==> src/rtl/lsu_pkg.sv <==
// Shared definitions for the load/store unit: funct3 codes, FSM states and
// the request legality helpers used at accept time.
package lsu_pkg;

  localparam logic [2:0] F3_B  = 3'b000;
  localparam logic [2:0] F3_H  = 3'b001;
  localparam logic [2:0] F3_W  = 3'b010;
  localparam logic [2:0] F3_BU = 3'b100;
  localparam logic [2:0] F3_HU = 3'b101;

  typedef enum logic [1:0] {IDLE, ACCESS, RESP} lsu_state_t;

  // Stores only have signed-width encodings; loads add the unsigned variants.
  function automatic logic f3_legal(input logic we, input logic [2:0] f3);
    logic ok;
    ok = 1'b0;
    case (f3)
      F3_B, F3_H, F3_W: ok = 1'b1;
      F3_BU, F3_HU:     ok = !we;
      default:          ok = 1'b0;
    endcase
    return ok;
  endfunction

  function automatic logic addr_aligned(input logic [2:0] f3, input logic [1:0] off);
    logic ok;
    ok = 1'b1;
    case (f3)
      F3_H, F3_HU: ok = !off[0];
      F3_W:        ok = (off == 2'b00);
      default:     ok = 1'b1;
    endcase
    return ok;
  endfunction

endpackage

==> src/rtl/lsu_align.sv <==
// Lane steering for sub-word accesses: extracts/extends load data and merges
// store data into the old memory word for read-modify-write.
module lsu_align
  import lsu_pkg::*;
(
  input  logic [2:0]  i_funct3,
  input  logic [1:0]  i_off,
  input  logic [31:0] i_old_word,
  input  logic [31:0] i_wdata,
  output logic [31:0] o_load_val,
  output logic [31:0] o_merged
);

  logic signed [7:0]  w_byte;
  logic signed [15:0] w_half;
  logic signed [31:0] w_byte_sx;
  logic signed [31:0] w_half_sx;

  always_comb begin
    w_byte = 8'sd0;
    case (i_off)
      2'd0: w_byte = i_old_word[7:0];
      2'd1: w_byte = i_old_word[15:8];
      2'd2: w_byte = i_old_word[23:16];
      2'd3: w_byte = i_old_word[31:24];
      default: w_byte = 8'sd0;
    endcase
    w_half    = i_off[1] ? i_old_word[31:16] : i_old_word[15:0];
    w_byte_sx = w_byte;
    w_half_sx = w_half;
  end

  always_comb begin
    o_load_val = i_old_word;
    case (i_funct3)
      F3_B:    o_load_val = w_byte_sx;
      F3_H:    o_load_val = w_half_sx;
      F3_BU:   o_load_val = {24'd0, w_byte};
      F3_HU:   o_load_val = {16'd0, w_half};
      default: o_load_val = i_old_word;
    endcase
  end

  always_comb begin
    o_merged = i_old_word;
    case (i_funct3)
      F3_B: begin
        case (i_off)
          2'd0: o_merged[7:0]   = i_wdata[7:0];
          2'd1: o_merged[15:8]  = i_wdata[7:0];
          2'd2: o_merged[23:16] = i_wdata[7:0];
          2'd3: o_merged[31:24] = i_wdata[7:0];
          default: o_merged = i_old_word;
        endcase
      end
      F3_H: begin
        if (i_off[1]) o_merged[31:16] = i_wdata[15:0];
        else          o_merged[15:0]  = i_wdata[15:0];
      end
      F3_W:    o_merged = i_wdata;
      default: o_merged = i_old_word;
    endcase
  end

endmodule

==> src/rtl/load_store_unit.sv <==
// RV32I load/store unit between the MEM stage and a word-wide data memory.
// IDLE accepts and classifies, ACCESS does the single memory cycle, RESP holds the answer.
module load_store_unit
  import lsu_pkg::*;
#(
  parameter int unsigned MEM_BYTES   = 4096,
  parameter bit          CHECK_RANGE = 1'b1
) (
  input  logic        clk,
  input  logic        rst,
  input  logic        req_valid,
  output logic        req_ready,
  input  logic        req_we,
  input  logic [2:0]  req_funct3,
  input  logic [31:0] req_addr,
  input  logic [31:0] req_wdata,
  output logic        resp_valid,
  input  logic        resp_ready,
  output logic [31:0] resp_rdata,
  output logic        resp_misalign,
  output logic        resp_fault,
  output logic        mem_we,
  output logic [31:0] mem_addr,
  output logic [31:0] mem_wdata,
  input  logic [31:0] mem_rdata
);

  lsu_state_t  r_state;
  logic        r_we_q;
  logic [2:0]  r_funct3_q;
  logic [31:0] r_addr_q;
  logic [31:0] r_wdata_q;
  logic        r_req_ready;
  logic        r_resp_valid;
  logic [31:0] r_resp_rdata;
  logic        r_resp_misalign;
  logic        r_resp_fault;

  logic        w_accept;
  logic        w_misalign;
  logic        w_fault;
  logic [31:0] w_load_val;
  logic [31:0] w_merged;

  assign w_accept   = req_valid && r_req_ready;
  assign w_misalign = !f3_legal(req_we, req_funct3) || !addr_aligned(req_funct3, req_addr[1:0]);
  assign w_fault    = CHECK_RANGE && (req_addr >= 32'(MEM_BYTES));

  lsu_align u_align (
    .i_funct3   (r_funct3_q),
    .i_off      (r_addr_q[1:0]),
    .i_old_word (mem_rdata),
    .i_wdata    (r_wdata_q),
    .o_load_val (w_load_val),
    .o_merged   (w_merged)
  );

  always_ff @(posedge clk) begin
    if (rst) begin
      r_state         <= IDLE;
      r_we_q          <= 1'b0;
      r_funct3_q      <= 3'd0;
      r_addr_q        <= 32'd0;
      r_wdata_q       <= 32'd0;
      r_req_ready     <= 1'b1;
      r_resp_valid    <= 1'b0;
      r_resp_rdata    <= 32'd0;
      r_resp_misalign <= 1'b0;
      r_resp_fault    <= 1'b0;
    end else begin
      case (r_state)
        IDLE: begin
          if (w_accept) begin
            r_we_q          <= req_we;
            r_funct3_q      <= req_funct3;
            r_addr_q        <= req_addr;
            r_wdata_q       <= req_wdata;
            r_req_ready     <= 1'b0;
            r_resp_rdata    <= 32'd0;
            r_resp_misalign <= w_misalign;
            r_resp_fault    <= w_fault;
            // Bad requests never touch memory: skip straight to the response.
            if (w_misalign || w_fault) begin
              r_state      <= RESP;
              r_resp_valid <= 1'b1;
            end else begin
              r_state <= ACCESS;
            end
          end
        end
        ACCESS: begin
          if (!r_we_q) r_resp_rdata <= w_load_val;
          r_state      <= RESP;
          r_resp_valid <= 1'b1;
        end
        RESP: begin
          if (resp_ready) begin
            r_state      <= IDLE;
            r_resp_valid <= 1'b0;
            r_req_ready  <= 1'b1;
          end
        end
        default: begin
          r_state      <= IDLE;
          r_resp_valid <= 1'b0;
          r_req_ready  <= 1'b1;
        end
      endcase
    end
  end

  // Write gate includes rst so a reset landing mid-ACCESS cancels the write.
  assign mem_we        = (r_state == ACCESS) && r_we_q && !rst;
  assign mem_addr      = {r_addr_q[31:2], 2'b00};
  assign mem_wdata     = w_merged;
  assign req_ready     = r_req_ready;
  assign resp_valid    = r_resp_valid;
  assign resp_rdata    = r_resp_rdata;
  assign resp_misalign = r_resp_misalign;
  assign resp_fault    = r_resp_fault;

endmodule

==> config.mk <==
export PLATFORM = asap7
export DESIGN_NAME = load_store_unit
export DESIGN_NICKNAME = d
export VERILOG_FILES = /design/src/rtl/lsu_pkg.sv /design/src/rtl/lsu_align.sv /design/src/rtl/load_store_unit.sv
export SDC_FILE = /design/constraint.sdc
export NUM_CORES = 1
export LEC_CHECK = 0
export ABC_CLOCK_PERIOD_IN_PS = 407
export BUFFER_PORTS_ARGS = -buffer_cell BUFx3_ASAP7_75t_R
export CAP_MARGIN = 30
export CORE_ASPECT_RATIO = 2
export CORE_MARGIN = 1
export CORE_UTILIZATION = 50
export CORNER = TC
export CTS_BUF_LIST = BUFx16f_ASAP7_75t_R
export CTS_CLUSTER_SIZE = 8
export DETAILED_ROUTE_END_ITERATION = 7
export PLACE_DENSITY_LB_ADDON = 0.05
export SETUP_SLACK_MARGIN = 50.0
export SLEW_MARGIN = 10
export SYNTH_ARGS = -nofsm -noshare
export SYNTH_HDL_FRONTEND = slang
export SYNTH_SLANG_ARGS = --single-unit
==> constraint.sdc <==
# times in ps, capacitances in fF
create_clock -name clk -period 407 [get_ports clk]
set_clock_uncertainty 15 [all_clocks]
set_input_delay 40.7 -clock clk [delete_from_list [all_inputs] [get_ports clk]]
set_output_delay 40.7 -clock clk [all_outputs]
set_load 1 [all_outputs]
# After elaboration in Yosys (flattened, before gate mapping)
# Index checks and enable logic that the tools add are counted.
# classes
n_eq_ne	17
reduce_logical	24
magnitude_cmp	1
mux	26
bitwise	1
# op_table
op	count
$pmux 32 s4	1
$pmux 32 s3	1
$mux 32	2
$pmux 32 s2	1
$mux 16	3
$ge 32x13->1 const B	1
$mux 8	4
$pmux 8 s4	1
$eq 3x3->1 const B	4
$reduce_and 3->1	3
$ne 2x2->1 const B	4
$eq 2x2->1 const B	3
$eq 3x1->1 const B	2
$eq 3x2->1 const B	2
$logic_not 2->1	3
$logic_not 3->1	2
$mux 2	3
$pmux 1 s3	2
$pmux 2 s3	1
$logic_not 1->1	5
$mux 1	5
$eq 2x1->1 const B	2
$pmux 1 s2	2
$reduce_and 2->1	2
other kinds (6)	10
# totals
reg_bits	106
input_bits	104
out_inout_bits	101
wordCells	79

# Longest topological paths before layout
# depth
word_depth	9
depth_mapped	8
mapped_depth_nobuf	6

# Cells and area by module
# A second synthesis with hierarchy kept.
# unflattened
hier_cells	770
hier_area_um2	90.279
# modules_own_cells
module	seq_area_each_um2	instances	area_each_um2	cells_each
load_store_unit	30.910	1	69.838	587
lsu_align	0.000	1	20.441	183

# Worst setup path after synthesis
# No wires, ideal clock.
# synth_path
path_type	register to output
from	reg r_addr_q[0]
to	out mem_wdata[0]
arrival_time_ps	236.8
path_slack_ps	114.5
path_stages_with_launch	7
path_buffers	1
t_required_ps	351.3
path_cell_list	DFFHQNx1 > INVx2 > NAND2x1 > AO21x1 > BUFx2 > NAND2x1 > AO21x1
# synth_between
elab_chain_cells	3
# synth_rtl
element	line	source
start, declared	load_store_unit.sv:31	logic [31:0] r_addr_q;
start signal, assigned	load_store_unit.sv:76	r_addr_q <= req_addr;
$logic_not 2->1	lsu_align.sv:48	case (i_off)
$mux 8	lsu_align.sv:48	
$pmux 32 s3	lsu_align.sv:46	case (i_funct3)
end, declared	load_store_unit.sv:24	output logic [31:0] mem_wdata,
# No other way between the ends.

# Final worst setup path
# layout_path
from	reg r_funct3_q[0]
to	out mem_wdata[25]
# layout_between
elab_chain_cells	2
word_cells_on_any_way	4
classes_between	eq/ne: 2; mux: 1; reduce/logical: 1
# layout_rtl
element	line	source
start, declared	load_store_unit.sv:30	logic [2:0] r_funct3_q;
start signal, assigned	load_store_unit.sv:75	r_funct3_q <= req_funct3;
$eq 3x2->1 (tied with other cells)	lsu_align.sv:46	
$pmux 32 s3 *	lsu_align.sv:46	
# Mark *: on every way between the ends. The rest lies on a longest branch, timed or not.

==> results.md <==
* Status: complete, no violations
* Worst R2R End: resp_rdata[15]$_SDFFE_PP0P_
* Area taken by flip-flops and latches at 30.98 um2
* Max Root-Sink Buffers at 2
* Placed Instances at 975
* Seq pwr share at 37.2%
* Endpoint class of the critical path: primary output
* Worst r2r src: r_addr_q[1]$_SDFFE_PP0P_
* Gr ovfl total at 0
* Total CTS buffers at 9
* CTS HTree Levels at 3
* Period Utilization, post-route at 87.84%
* Crit Path Class: reg -> out
* Core box area at 165.1 um2
* Diodes inserted at 0
* Mapped cell area at 84.48 um2
* Crit-path cells: BUFx6f, NAND2x1, OR4x2, OA222x2, INVx1, AO21x1, BUFx3
* Critical path origin: r_funct3_q[0]$_SDFFE_PP0P_
* Reg2Reg Setup Slack at 83 ps
* Max VDD drop at approximately 3300 uV
* Slew at the pin with the worst max-slew slack at 137.1 ps
* HP Class: in -> reg
* Yosys warnings at 1
* Clock power frac at about 36%
* P_leak at 106.3 nW
* TritonCTS clock tree: done
* PwrDens at about 8800 mW/mm2
* Largest net degree at the start of global routing at 53
* Final Max Tran Viols at 0
* Stages on worst setup path at 7
* Post-DP HPWL at 1823 um
* Share of cells above drive strength 1 at 56.53%
* First-pass GRT wire length at 3270 um
* Vias at 6,834
* ANT nets after route at 0
* Worst Path Buf+Inv at 3
* FP Rows at 67
* Worst Reg-to-Reg Cells at 7
* Initial DRT Pass Iterations at 4
* GR Util All Layers at between 10% and 20%
* Setup Viol. Count Final at 0
* CP Max Fanout at 8
* # DRC at 0
* Post-Syn Instances at 703
* Routed WL per cell at 2.238 um
* Initial Utilization at 51.17%
* Worst Path Required at about 350 ps
* CP Data Arrival Time at 302 ps
* Clock latency on the worst-skew pair at just over 50 ps
* Synth area leaders: DFFHQNx1 37%, OA211x2 10%, OR2x2 7.0%
* Crit path time final at 357.5 ps
* Fin nets at roughly 960
* DR vias/cell at 6.841
* Post-route cell area at 107.0 um2
* Root buf cell: BUFx16f
* DP Area at 101.1 um2
* # clock sinks at about 110
* Worst hold path startpoint: req_wdata[27]
* Fillers at 966
* Sequential-to-total area share from yosys stat at 36.59%
* CP delay by family, top: simple AND/OR/NAND/NOR gates
* Vias in the first global route at 6,617
* Max stage delay on crit path at 65 ps
* Detailed Route Iter0 Violations at 198
* Critical Path Start Type: flip-flop
* Die Y at 20.38 um
* Clock transition at the registers of the reported paths at ~14 ps
* Dominant synthesized flop cell: DFFHQNx1
* TNS Setup at 0 ps
* Share of async-settable or async-resettable flops after synthesis at 0%
* Synth cell types at 32
* Cell internal pwr at 0.6837 mW
* Logic pwr share at 26.9%
* Switching fraction of total power at between 20% and 30%
* CP Capture Point: mem_wdata[25]
* Yosys top cell by area: DFFHQNx1
* Port buffer count at 202
* Die area at 228.1 um2
* RSZ-0062 raised after global routing: yes
* Hold_ws at between 6 and 7 ps
* Net Sw Power at 0.2599 mW
* Die width at 11.19 um
* Final Hold Violating Endpoints at 0
* Rel. slew slack at 57.14%
* Multi-input gate area at between 40 and 50 um2
* Fmax at roughly 2800 MHz
* GPL Wtd Cong at 0.6109
* Slowest CP cell: DFFHQNx2
* Fin cells at roughly 1,000
* Avg Inst Size Synth at 0.1202 um2
* # IOs at around 210
* Seq cells post-synth at 106
* Area delta synth->final at 26.65%
* Synth top area share at 36.59%
* Final wirelength at roughly 2200 um
* Maxcap violations at 0
==> worst register-to-register path: stages (launching register included) <==
cell and delay (ps):
DFFHQNx2 73, BUFx3 36, NAND2x1 19, OA211x2 39, AO21x1 24, OA21x2 42
AO221x1 46, AOI21x1 14
==> cell families after synthesis <==
| kind of cell | Yosys count | synth area share [%] |
|---|---|---|
| AND/OR/NAND/NOR | 184 | 20.04 |
| flip-flops | 106 | 36.59 |
| buffers and inverters | 204 | 13.95 |
| other | 1 | 0.05178 |
| AO/OA/AOI/OAI | 208 | 29.38 |
==> power by group through the flow <==
stage	clock (mW)	sequential, mW	combinational (mW)
2_1_floorplan	0	0.356	0.181
3_3_place_gp	0	0.361	0.243
3_5_place_dp	0	0.361	0.245
4_1_cts	0.340	0.352	0.250
5_1_grt	0.348	0.352	0.264
6_report	0.338	0.351	0.254
==> per-layer routing <==
layer / track usage, % / up-vias / routed length [um]
M1: - / 2668 / -
M2: 18.28 / 3510 / 617
M3: 26.46 / 489 / 1198
M4: 4.605 / 165 / 211
M5: 6.977 / 2 / 208
M6: 0 / 0 / 0
M7: 0 / - / 0
==> sequential cells by signal (all words and copies together), names as in the netlist, 2 cells and up <==
name and count:
r_funct3_q 3, resp_rdata 32, r_addr_q 32, r_wdata_q 32, r_state 2
==> cell usage after synthesis (2+ instances only) <==
cell type	instances
AND3x1	16
AO221x1	4
OA211x2	76
BUFx3	6
AO222x2	16
OR4x1	7
INVx1	125
NOR2x1	6
OA222x2	8
OR2x2	68
OA21x2	32
AO21x1	33
OAI21x1	9
OAI22x1	16
INVx2	2
NAND2x1	37
OR3x1	13
AND2x2	22
BUFx2	65
AO32x1	8
AOI21x1	6
AND2x4	11
BUFx6f	3
DFFHQNx1	106
==> cell type report <==
class,count,area share (%)
Timing Repair Buffer,221,18.44
Multi-Input combinational cell,393,39.42
Clock inverter,4,0.5724
Tap cell,134,3.652
Tie cell,2,0.08177
Clock buffer,12,3.598
Inverter,127,5.274
Sequential cell,106,28.96
==> layout by cell type (no fill, tap or decap), types with 15 or more instances in the layout <==
cell type	Yosys	routed
AND2x2	22	23
AND3x1	16	15
AO21x1	33	32
AO222x2	16	16
BUFx3	6	215
DFFHQNx1	106	101
INVx1	125	122
NAND2x1	37	36
OA211x2	76	76
OA21x2	32	32
OAI22x1	16	16
OR2x2	68	68
==> worst min path at each step <==
| stage | to | slack (ps) | cells after the start |
|---|---|---|---|
| 2_1_floorplan | r_funct3_q[2]$_SDFFE_PP0P_ | 45 | 1 |
| 3_3_place_gp | resp_rdata[14]$_SDFFE_PP0P_ | 49 | 2 |
| 3_5_place_dp | resp_rdata[14]$_SDFFE_PP0P_ | 50 | 2 |
| 4_1_cts | r_wdata_q[27]$_SDFFE_PP0P_ | 4 | 2 |
| 5_1_grt | r_wdata_q[27]$_SDFFE_PP0P_ | 4 | 2 |
| 6_report | r_wdata_q[27]$_SDFFE_PP0P_ | 6 | 2 |
==> per-stage QoR <==
step	utilization [%]	setup slack (ps)	total power, mW
floorplan	-	114.5	0.5370
global placement	61.23	67.43	0.6033
detailed placement	61.23	61.74	0.6056
CTS	64.34	50.27	0.9411
global route	64.81	43.66	0.9633
finish	64.81	49.51	0.9437
==> what timing repair did <==
action | CTS | global route
gates resized for setup | 11 | 10
hold buffers | 1 | 0
setup buffers | 3 | 3
gates cloned | 0 | 1
setup endpoints to repair | 28 | 24
pin swaps | 0 | 4
hold endpoints to repair | 4 | 0
No activity file was read; power rests on OpenSTA's default activity.
